### config.mk
export PLATFORM = ihp-sg13g2
export DESIGN_NAME = cellram_wb_sched
export DESIGN_NICKNAME = d
export VERILOG_FILES = /design/src/rtl/cellram_sched_pkg.sv /design/src/rtl/sched_watchdog.sv /design/src/rtl/cellram_wb_sched.sv
export SDC_FILE = /design/constraint.sdc
export NUM_CORES = 1
export LEC_CHECK = 0
export BUFFER_PORTS_ARGS = -buffer_cell sg13g2_buf_2
export CORE_MARGIN = 22
export CORE_UTILIZATION = 36
export CTS_CLUSTER_DIAMETER = 50
export DETAILED_ROUTE_END_ITERATION = 8
export PLACE_DENSITY = 0.86
export SLEW_MARGIN = 20
export SYNTH_ARGS = -nofsm -noshare
export SYNTH_HDL_FRONTEND = slang
export SYNTH_SLANG_ARGS = --single-unit
### constraint.sdc
create_clock -name wb_clk_i -period 3.2 [get_ports wb_clk_i]
set_clock_uncertainty 0.15 [all_clocks]
set_input_delay 0.16 -clock wb_clk_i [delete_from_list [all_inputs] [get_ports wb_clk_i]]
set_output_delay 0.16 -clock wb_clk_i [all_outputs]
set_load 0.005 [all_outputs]
### src/rtl/cellram_sched_pkg.sv
// rtl/cellram_sched_pkg.sv - shared state encoding and owner codes for the cellram Wishbone scheduler
package cellram_sched_pkg;

  typedef enum logic [1:0] {
    IDLE   = 2'd0,
    GNT_M0 = 2'd1,
    GNT_M1 = 2'd2,
    DRAIN  = 2'd3
  } state_t;

  localparam logic [1:0] MST_NONE = 2'b00;
  localparam logic [1:0] MST_M0   = 2'b01;
  localparam logic [1:0] MST_M1   = 2'b10;

  // Owner code shown on mst_sel_o for a given scheduler state
  function automatic logic [1:0] owner_of(input state_t st);
    case (st)
      GNT_M0:  owner_of = MST_M0;
      GNT_M1:  owner_of = MST_M1;
      default: owner_of = MST_NONE;
    endcase
  endfunction

endpackage

### src/rtl/sched_watchdog.sv
// rtl/sched_watchdog.sv - slave ack watchdog: counts strobed cycles without ack, flags timeout
module sched_watchdog #(
  parameter int TIMEOUT_CYCLES = 64
) (
  input  logic clk,
  input  logic rst_n,
  input  logic active,
  input  logic ack,
  input  logic clear,
  output logic timeout
);

  localparam int CW = (TIMEOUT_CYCLES > 2) ? $clog2(TIMEOUT_CYCLES) : 1;
  localparam logic [CW-1:0] LAST = CW'(TIMEOUT_CYCLES - 1);

  logic [CW-1:0] to_cnt;

  // An ack in the same cycle as the last count suppresses the timeout
  assign timeout = active && !ack && (to_cnt == LAST);

  // Count strobed cycles still waiting for ack; restart on ack or owner change
  always_ff @(posedge clk) begin
    if (!rst_n) begin
      to_cnt <= '0;
    end else if (clear || ack) begin
      to_cnt <= '0;
    end else if (active && !timeout) begin
      to_cnt <= to_cnt + 1'b1;
    end
  end

endmodule

### src/rtl/cellram_wb_sched.sv
// rtl/cellram_wb_sched.sv - two-master Wishbone scheduler for cellram with m1 fairness and ack watchdog (optional stats: CELLRAM_SCHED_STATS_EN)
module cellram_wb_sched
  import cellram_sched_pkg::*;
#(
  parameter int AW             = 32,
  parameter int DW             = 32,
  parameter int M0_MAX_GRANTS  = 4,
  parameter int TIMEOUT_CYCLES = 64
) (
  input  logic            wb_clk_i,
  input  logic            wb_rst_n_i,
  input  logic [AW-1:0]   wb_m0_adr_i,
  input  logic [DW-1:0]   wb_m0_dat_i,
  input  logic [DW/8-1:0] wb_m0_sel_i,
  input  logic            wb_m0_cyc_i,
  input  logic            wb_m0_stb_i,
  input  logic            wb_m0_we_i,
  output logic [DW-1:0]   wb_m0_dat_o,
  output logic            wb_m0_ack_o,
  output logic            wb_m0_err_o,
  input  logic [AW-1:0]   wb_m1_adr_i,
  input  logic [DW-1:0]   wb_m1_dat_i,
  input  logic [DW/8-1:0] wb_m1_sel_i,
  input  logic            wb_m1_cyc_i,
  input  logic            wb_m1_stb_i,
  input  logic            wb_m1_we_i,
  output logic [DW-1:0]   wb_m1_dat_o,
  output logic            wb_m1_ack_o,
  output logic            wb_m1_err_o,
  output logic [AW-1:0]   wb_s0_adr_o,
  output logic [DW-1:0]   wb_s0_dat_o,
  output logic [DW/8-1:0] wb_s0_sel_o,
  output logic            wb_s0_we_o,
  output logic            wb_s0_cyc_o,
  output logic            wb_s0_stb_o,
  input  logic [DW-1:0]   wb_s0_dat_i,
  input  logic            wb_s0_ack_i,
`ifdef CELLRAM_SCHED_STATS_EN
  output logic [15:0]     stat_m0_grants_o,
  output logic [15:0]     stat_m1_grants_o,
  output logic [7:0]      stat_timeouts_o,
`endif
  output logic [1:0]      mst_sel_o
);

  localparam int SW = $clog2(M0_MAX_GRANTS + 1);
  localparam logic [SW-1:0] STARVE_MAX = SW'(M0_MAX_GRANTS);

  state_t        state, state_next;
  logic          drain_m1;
  logic [SW-1:0] starve_cnt;
  logic          timeout;
  logic          state_chg;
  logic          enter_m0, enter_m1;

  assign state_chg = (state_next != state);
  assign enter_m0  = (state == IDLE) && (state_next == GNT_M0);
  assign enter_m1  = (state == IDLE) && (state_next == GNT_M1);

  // Next-state: arbitrate in IDLE, hold grant while cyc is high, drain after a timeout
  always_comb begin
    state_next = state;
    case (state)
      IDLE: begin
        if (wb_m0_cyc_i && wb_m1_cyc_i) begin
          state_next = (starve_cnt == STARVE_MAX) ? GNT_M1 : GNT_M0;
        end else if (wb_m0_cyc_i) begin
          state_next = GNT_M0;
        end else if (wb_m1_cyc_i) begin
          state_next = GNT_M1;
        end
      end
      GNT_M0: begin
        if (timeout)           state_next = DRAIN;
        else if (!wb_m0_cyc_i) state_next = IDLE;
      end
      GNT_M1: begin
        if (timeout)           state_next = DRAIN;
        else if (!wb_m1_cyc_i) state_next = IDLE;
      end
      DRAIN: begin
        if (drain_m1 ? !wb_m1_cyc_i : !wb_m0_cyc_i) state_next = IDLE;
      end
      default: state_next = IDLE;
    endcase
  end

  // State, owner code and faulting-master memory
  always_ff @(posedge wb_clk_i) begin
    if (!wb_rst_n_i) begin
      state     <= IDLE;
      mst_sel_o <= MST_NONE;
      drain_m1  <= 1'b0;
    end else begin
      state     <= state_next;
      mst_sel_o <= owner_of(state_next);
      if (timeout) drain_m1 <= (state == GNT_M1);
    end
  end

  // Fairness: count m0 grants taken while m1 waits, saturating at the limit
  always_ff @(posedge wb_clk_i) begin
    if (!wb_rst_n_i) begin
      starve_cnt <= '0;
    end else if (state == IDLE) begin
      if (enter_m1 || !wb_m1_cyc_i) begin
        starve_cnt <= '0;
      end else if (enter_m0 && (starve_cnt != STARVE_MAX)) begin
        starve_cnt <= starve_cnt + 1'b1;
      end
    end
  end

  // Bus steering: only the owner reaches the slave and sees ack/data
  always_comb begin
    wb_s0_adr_o = '0;
    wb_s0_dat_o = '0;
    wb_s0_sel_o = '0;
    wb_s0_we_o  = 1'b0;
    wb_s0_cyc_o = 1'b0;
    wb_s0_stb_o = 1'b0;
    wb_m0_dat_o = '0;
    wb_m0_ack_o = 1'b0;
    wb_m1_dat_o = '0;
    wb_m1_ack_o = 1'b0;
    case (state)
      GNT_M0: begin
        wb_s0_adr_o = wb_m0_adr_i;
        wb_s0_dat_o = wb_m0_dat_i;
        wb_s0_sel_o = wb_m0_sel_i;
        wb_s0_we_o  = wb_m0_we_i;
        wb_s0_cyc_o = wb_m0_cyc_i;
        wb_s0_stb_o = wb_m0_stb_i;
        wb_m0_dat_o = wb_s0_dat_i;
        wb_m0_ack_o = wb_s0_ack_i;
      end
      GNT_M1: begin
        wb_s0_adr_o = wb_m1_adr_i;
        wb_s0_dat_o = wb_m1_dat_i;
        wb_s0_sel_o = wb_m1_sel_i;
        wb_s0_we_o  = wb_m1_we_i;
        wb_s0_cyc_o = wb_m1_cyc_i;
        wb_s0_stb_o = wb_m1_stb_i;
        wb_m1_dat_o = wb_s0_dat_i;
        wb_m1_ack_o = wb_s0_ack_i;
      end
      default: ;
    endcase
  end

  assign wb_m0_err_o = timeout && (state == GNT_M0);
  assign wb_m1_err_o = timeout && (state == GNT_M1);

  sched_watchdog #(
    .TIMEOUT_CYCLES(TIMEOUT_CYCLES)
  ) u_watchdog (
    .clk     (wb_clk_i),
    .rst_n   (wb_rst_n_i),
    .active  (wb_s0_stb_o),
    .ack     (wb_s0_ack_i),
    .clear   (state_chg),
    .timeout (timeout)
  );

`ifdef CELLRAM_SCHED_STATS_EN
  // Wrapping grant and timeout statistics
  always_ff @(posedge wb_clk_i) begin
    if (!wb_rst_n_i) begin
      stat_m0_grants_o <= '0;
      stat_m1_grants_o <= '0;
      stat_timeouts_o  <= '0;
    end else begin
      if (enter_m0) stat_m0_grants_o <= stat_m0_grants_o + 16'd1;
      if (enter_m1) stat_m1_grants_o <= stat_m1_grants_o + 16'd1;
      if (timeout)  stat_timeouts_o  <= stat_timeouts_o + 8'd1;
    end
  end
`else
  // Statistics counters are not built in this configuration
`endif

endmodule

# Word-level counts from Yosys, hierarchy flattened
# Cells that the tools add are included.
word_totals:
  regBits: 14
  input_bits: 177
  elab_cells: 60
classes:
  add_sub_neg: 2
  n_eq_ne: 9
  mux: 24
  n_bitwise: 1
  n_reduce_logical: 19
op_table:
  columns: ["cell", "n"]
  rows:
  - ["case mux 32 bit (2 select lines)", 2]
  - ["two-way mux 32 bit", 2]
  - ["two-way mux 2 bit", 9]
  - ["logical AND 1 bit", 9]
  - ["case mux 2 bit (4 select lines)", 1]
  - ["case mux 4 bit (2 select lines)", 1]
  - ["adder 6 x 1 -> 6 bit (second input constant)", 1]
  - ["== test 2 bit (second input constant)", 3]
  - ["== test 6 bit (second input constant)", 1]
  - ["two-way mux 3 bit", 2]
  - ["case mux 1 bit (2 select lines)", 3]
  - ["== test 2 x 1 -> 1 bit (second input constant)", 2]
  - ["zero test 1 bit", 4]
  - ["case mux 2 bit (2 select lines)", 1]
  - ["adder 3 x 1 -> 3 bit (second input constant)", 1]
  - ["== test 3 bit (second input constant)", 1]
  - ["two-way mux 1 bit", 3]
  - ["inequality test 3 bit (second input constant)", 1]
  - ["zero test 2 bit", 1]
  - ["logical OR 1 bit", 2]
  - ["inequality test 2 bit", 1]
  - ["AND reduction 2 bit", 1]
  - ["nonzero test 2 bit", 1]
  - ["OR reduction 2 bit", 1]
  - ["NOT 1 bit", 1]

# Longest topological paths before layout
logic_depth:
  ltp_word: 11
  mapped_depth: 7

# By module
# A second synthesis with hierarchy kept.
hier_totals:
  hier_cells: 320
  hier_area_um2: 3542.6
by_module_without_submodules:
  columns: ["mod", "n_inst", "cells_per_inst", "area_per_inst_um2", "seq_area_each_um2"]
  rows:
  - ["cellram_wb_sched", 1, 283, 2943.8, 391.9]
  - ["sched_watchdog", 1, 37, 598.8, 293.9]

# Worst setup path after synthesis
# OpenSTA, ideal clock, no wires.
synth_timing:
  path_kind: "reg-to-reg"
  startpoint: "register u_watchdog.to_cnt[1]"
  endpoint: "register u_watchdog.to_cnt[5]"
  t_arrival_ns: 0.919
  required_time_ns: 2.923
  path_slack_ns: 2.005
  stages_incl_launch_ff: 6
  n_path_buf: 0
  cell_sequence: "dfrbpq_1 -> nand4_1 -> or2_2 -> nor3_2 -> o21ai_1 -> nor3_2"
synth_via:
  elab_chain_cells: 7
synth_lines:
  columns: ["item", "line", "text"]
  rows:
  - ["from (decl)", "sched_watchdog.sv:16", "logic [CW-1:0] to_cnt;"]
  - ["from (signal assigned)", "sched_watchdog.sv:28", "to_cnt <= to_cnt + 1'b1;"]
  - ["== test 6 bit", "sched_watchdog.sv:19", "assign timeout = active && !ack && (to_cnt == LAST);"]
  - ["logical AND 1 bit", "sched_watchdog.sv:19", null]
  - ["two-way mux 2 bit, on equally long branches", "cellram_wb_sched.sv:78, cellram_wb_sched.sv:74", null]
  - ["case mux 2 bit (4 select lines)", "cellram_wb_sched.sv:63", "case (state)"]
  - ["inequality test 2 bit", "cellram_wb_sched.sv:56", "assign state_chg = (state_next != state);"]
  - ["logical OR 1 bit", "sched_watchdog.sv:25", "end else if (clear || ack) begin"]
  - ["OR reduction 2 bit (no line)", null, null]
# Several ways; a longest one is shown, not always the timed one.
# A chain may end at the register's enable or synchronous reset.

# Worst setup path after layout
layout_timing:
  startpoint: "register state[0]"
  endpoint: "output wb_s0_adr_o[22]"
layout_via:
  elab_chain_cells: 2
layout_lines:
  columns: ["item", "line", "text"]
  rows:
  - ["from (decl)", "cellram_wb_sched.sv:49", "state_t state, state_next;"]
  - ["from (signal assigned)", "cellram_wb_sched.sv:95", "state <= state_next;"]
  - ["== test 2 bit or == test 2 x 1 -> 1 bit (tied branches)", "cellram_wb_sched.sv:126", "case (state)"]
  - ["case mux 32 bit (2 select lines) *", "cellram_wb_sched.sv:126", null]
  - ["to (decl)", "cellram_wb_sched.sv:30", "output logic [AW-1:0] wb_s0_adr_o,"]
# Every way passes the cells marked *; elsewhere a longest branch is shown, timed or not.

==> load_flow_metrics.sql <==
INSERT INTO impl_metrics (metric_group, metric, value, unit) VALUES
('run_status', 'status', 'finished clean', ''),
('global_route', 'grtUsageTotal', '14.0', '%'),
('run', 'max-cap-violations', '0', ''),
('timing', 'setup_viol_count_final', '0', ''),
('synthesis', 'yosys.area_share.simple', '33.1', '%'),
('critical_path', 'largest_fanout_of_any_net_on_the_critical_path', '8', ''),
('synthesis', 'synth_area_per_cell', '10.5', 'µm²'),
('layout', 'layout.cells.most_common', 'sg13g2_buf_2', ''),
('critical_path', 'required_time_of_the_critical_path', '2.89', 'ns'),
('critical_path', 'timing.critical_path.arrival', '1.63', 'ns'),
('timing', 'final-hold-violation-count', '0', ''),
('placement', 'dpl.hpwl', '19.8', 'mm'),
('timing', 'hold_ws', '0.129', 'ns'),
('layout', 'antenna_cells_inserted', '0', ''),
('route', 'dr.first_iter.drc_count', '279', ''),
('die', 'num_rows', '25', ''),
('critical_path', 'timing.critical_path.cells', 'nor2b_1 > buf_1 > buf_1 > buf_1 > buf_1 > a22oi_1 > inv_1 > buf_2', ''),
('timing', 'timing.max_slew.rel_slack', '86.8', '%'),
('critical_path', 'r2r-end', 'u_watchdog.to_cnt[3]', ''),
('worst_hold_path', 'hp-start', 'wb_m0_cyc_i', ''),
('global_route', 'initial_antenna_violation_count', '0', ''),
('synthesis', 'synth.distinct_cells', '28', ''),
('critical_path', 'critPathKind', 'flip-flop to primary output', ''),
('layout', 'mostFrequentLayoutCells', '317 x sg13g2_buf_2, 72 x sg13g2_a22oi_1, 72 x sg13g2_inv_1', ''),
('die', 'die_h', '142', 'µm'),
('synthesis', 'syn_area', '3430', 'µm²'),
('layout', 'fin_nets', '850', ''),
('route', 'drt.antenna.violating_nets', '0', ''),
('clock_network', 'numClockSinks', '14', ''),
('route', 'metal4_wirelength', '1.59', 'mm'),
('die', 'effective_utilization_at_floorplan', '37.3', '%'),
('die', 'core_area', '9210', 'µm²'),
('timing', 'timing.final.max_slew_violations', '0', ''),
('critical_path', 'timing.critical_path.slowest_stage_cell', 'sg13g2_nor2b_1', ''),
('synthesis', 'synthesis.yosys.warnings', '1', ''),
('placement', 'gpl.final_weighted_congestion', '0.709', ''),
('synthesis', 'synth_seq_area_share', '20.0', '%'),
('clock_network', 'cts_tree', 'done', ''),
('global_route', 'globalRouteOverflowTotal', '0', ''),
('clock_network', 'tritoncts.num_buffers', '3', ''),
('route', 'post_drt_via_cell_ratio', '5.51', ''),
('critical_path', 'crit_path_end_kind', 'primary output', ''),
('power', 'power.static_leakage', '214', 'nW'),
('placement', 'portBuffers', '317', ''),
('critical_path', 'timing.rr.start', 'state[1]', ''),
('layout', 'post_route_cells_drive_above_1_share', '48.4', '%'),
('route', 'wirelength_metal2', '9.95', 'mm'),
('synthesis', 'main_combinational_cell_family_by_area_after_synthesis', 'simple AND/OR/NAND/NOR gates', ''),
('layout', 'areaGrowthSynthToFinish', '89.6', '%'),
('route', 'route.detailed.drc', '0', ''),
('die', 'num_io_pins', '318', ''),
('die', 'die-area', '20100', 'µm²'),
('die', 'chipWidth', '142', 'µm'),
('clock_network', 'cts.root.buffer_cell', 'sg13g2_buf_4', ''),
('timing', 'grt_setup_unrepaired', 'no', ''),
('route', 'wire_per_inst', '32.2', 'µm'),
('critical_path', 'reg2reg_slack', '1.62', 'ns'),
('global_route', 'grt_start_max_net_pins', '9', ''),
('power', 'worst_ir_drop_vdd', '0.871', 'mV'),
('power', 'p_per_area', '87.7', 'nW/µm²'),
('critical_path', 'cp-start-kind', 'flip-flop', ''),
('timing', 'final_critical_period', '1.94', 'ns'),
('worst_hold_path', 'hold_class', 'input pin to flip-flop', ''),
('route', 'route.vias.total', '3695', ''),
('timing', 'max_freq', '516', 'MHz'),
('timing', 'worst-slew-pin-transition', '0.330', 'ns'),
('clock_network', 'clk_path_buf_depth', '2', ''),
('critical_path', 'cpMostUsedCell', 'sg13g2_buf_1', ''),
('worst_hold_path', 'whs_endpoint', 'mst_sel_o[0]', ''),
('critical_path', 'r2r_cells', '6', ''),
('route', 'number_of_iterations_in_the_first_detailed_routing_pass', '4', '');
## Yosys cell counts (all sizes together)
cell | number | area share (%)
a21oi | 11 | 2.9
a221oi | 1 | 0.42
a22oi | 72 | 23
and2 | 66 | 17
and3 | 1 | 0.37
and4 | 3 | 1.3
buf | 25 | 5.8
dfrbpq | 14 | 20
inv | 72 | 11
mux2 | 2 | 1.1
nand2 | 7 | 1.6
nand2b | 5 | 1.3
nand3 | 2 | 0.53
nand3b | 4 | 1.5
nand4 | 2 | 0.63
nor2 | 17 | 3.7
nor2b | 7 | 1.9
nor3 | 4 | 1.5
nor4 | 2 | 0.63
o21ai | 4 | 1.1
or2 | 3 | 0.85
tiehi | 1 | 0.21
xor2 | 3 | 1.3
## metrics by stage
stage / power (mW) / instance area, µm² / setup WS (ns) / std cells / util (%)
2_1_floorplan: 0.332 / 3530 / 2.00 / 341 / -
5_1_grt: 0.597 / 6510 / 1.09 / 671 / 70.7
3_5_place_dp: 0.497 / 6450 / 1.49 / 667 / 70.1
4_1_cts: 0.569 / 6510 / 1.26 / 671 / 70.7
3_3_place_gp: 0.489 / 6450 / 1.59 / 667 / 70.1
6_report: 0.572 / 6510 / 1.26 / 671 / 70.7
## flip-flops by register name, summed over array words and instances (netlist names)
register           count
drain_m1               1
u_watchdog.to_cnt      6
starve_cnt             3
mst_sel_o              2
state                  2
## report_power, final
part / total (mW) / switching, mW / internal (mW)
registers: 0.242 / 0.00211 / 0.240
logic: 0.256 / 0.119 / 0.136
clock network: 0.0740 / 0.0391 / 0.0347
total: 0.572 / 0.160 / 0.411
## worst register-to-register path, stage by stage, from the launching register on
cell and delay [ns]:
sg13g2_dfrbpq_1 0.24, sg13g2_buf_1 0.15, sg13g2_nand3b_1 0.22, sg13g2_nand2_2 0.16, sg13g2_a221oi_1 0.12, sg13g2_o21ai_1 0.30
sg13g2_nor2_1 0.11
## worst max path at each step
stage	from	endpoint	slack [ns]
detailed placement	state[0]	wb_s0_adr_o[22]	1.49
finish	state[0]	wb_s0_adr_o[22]	1.26
floorplan	u_watchdog.to_cnt[1]	u_watchdog.to_cnt[5]	2.00
global route	state[1]	wb_s0_adr_o[27]	1.09
CTS	state[0]	wb_s0_adr_o[22]	1.26
global placement	state[0]	wb_s0_adr_o[17]	1.59
## kinds of logic (layout without fill, tap and decap cells)
group / after synthesis / count (layout)
AND/OR/NAND/NOR: 123 / 123
XOR/XNOR: 3 / 3
AO/OA/AOI/OAI: 88 / 88
multiplexers: 2 / 2
buffers and inverters: 97 / 427
other: 1 / 14
flip-flops: 14 / 14
## metal layers
layer,GRT usage (%),part of all wire (%),up-vias
Metal4,0.733,7.4,10
Metal5,0.324,0.78,-
Metal2,34.3,46,1721
Metal3,22.3,46,198
Metal1,-,-,1766
## final cells by class
type                    count  area [µm²]
repair buffers            352        3140
flip-flops and latches     14         686
inverters                  72         392
multi-input cells         216        2150
fillers                   489        2690
clock buffers               3        43.5
tie cells                  14         102
## what timing repair did
action / 4_1_cts / 5_1_grt
hold buffers: 1 / 0
setup buffers: 0 / 0
hold endpoints to repair: 1 / 0
(Power assumes the default switching activity.)
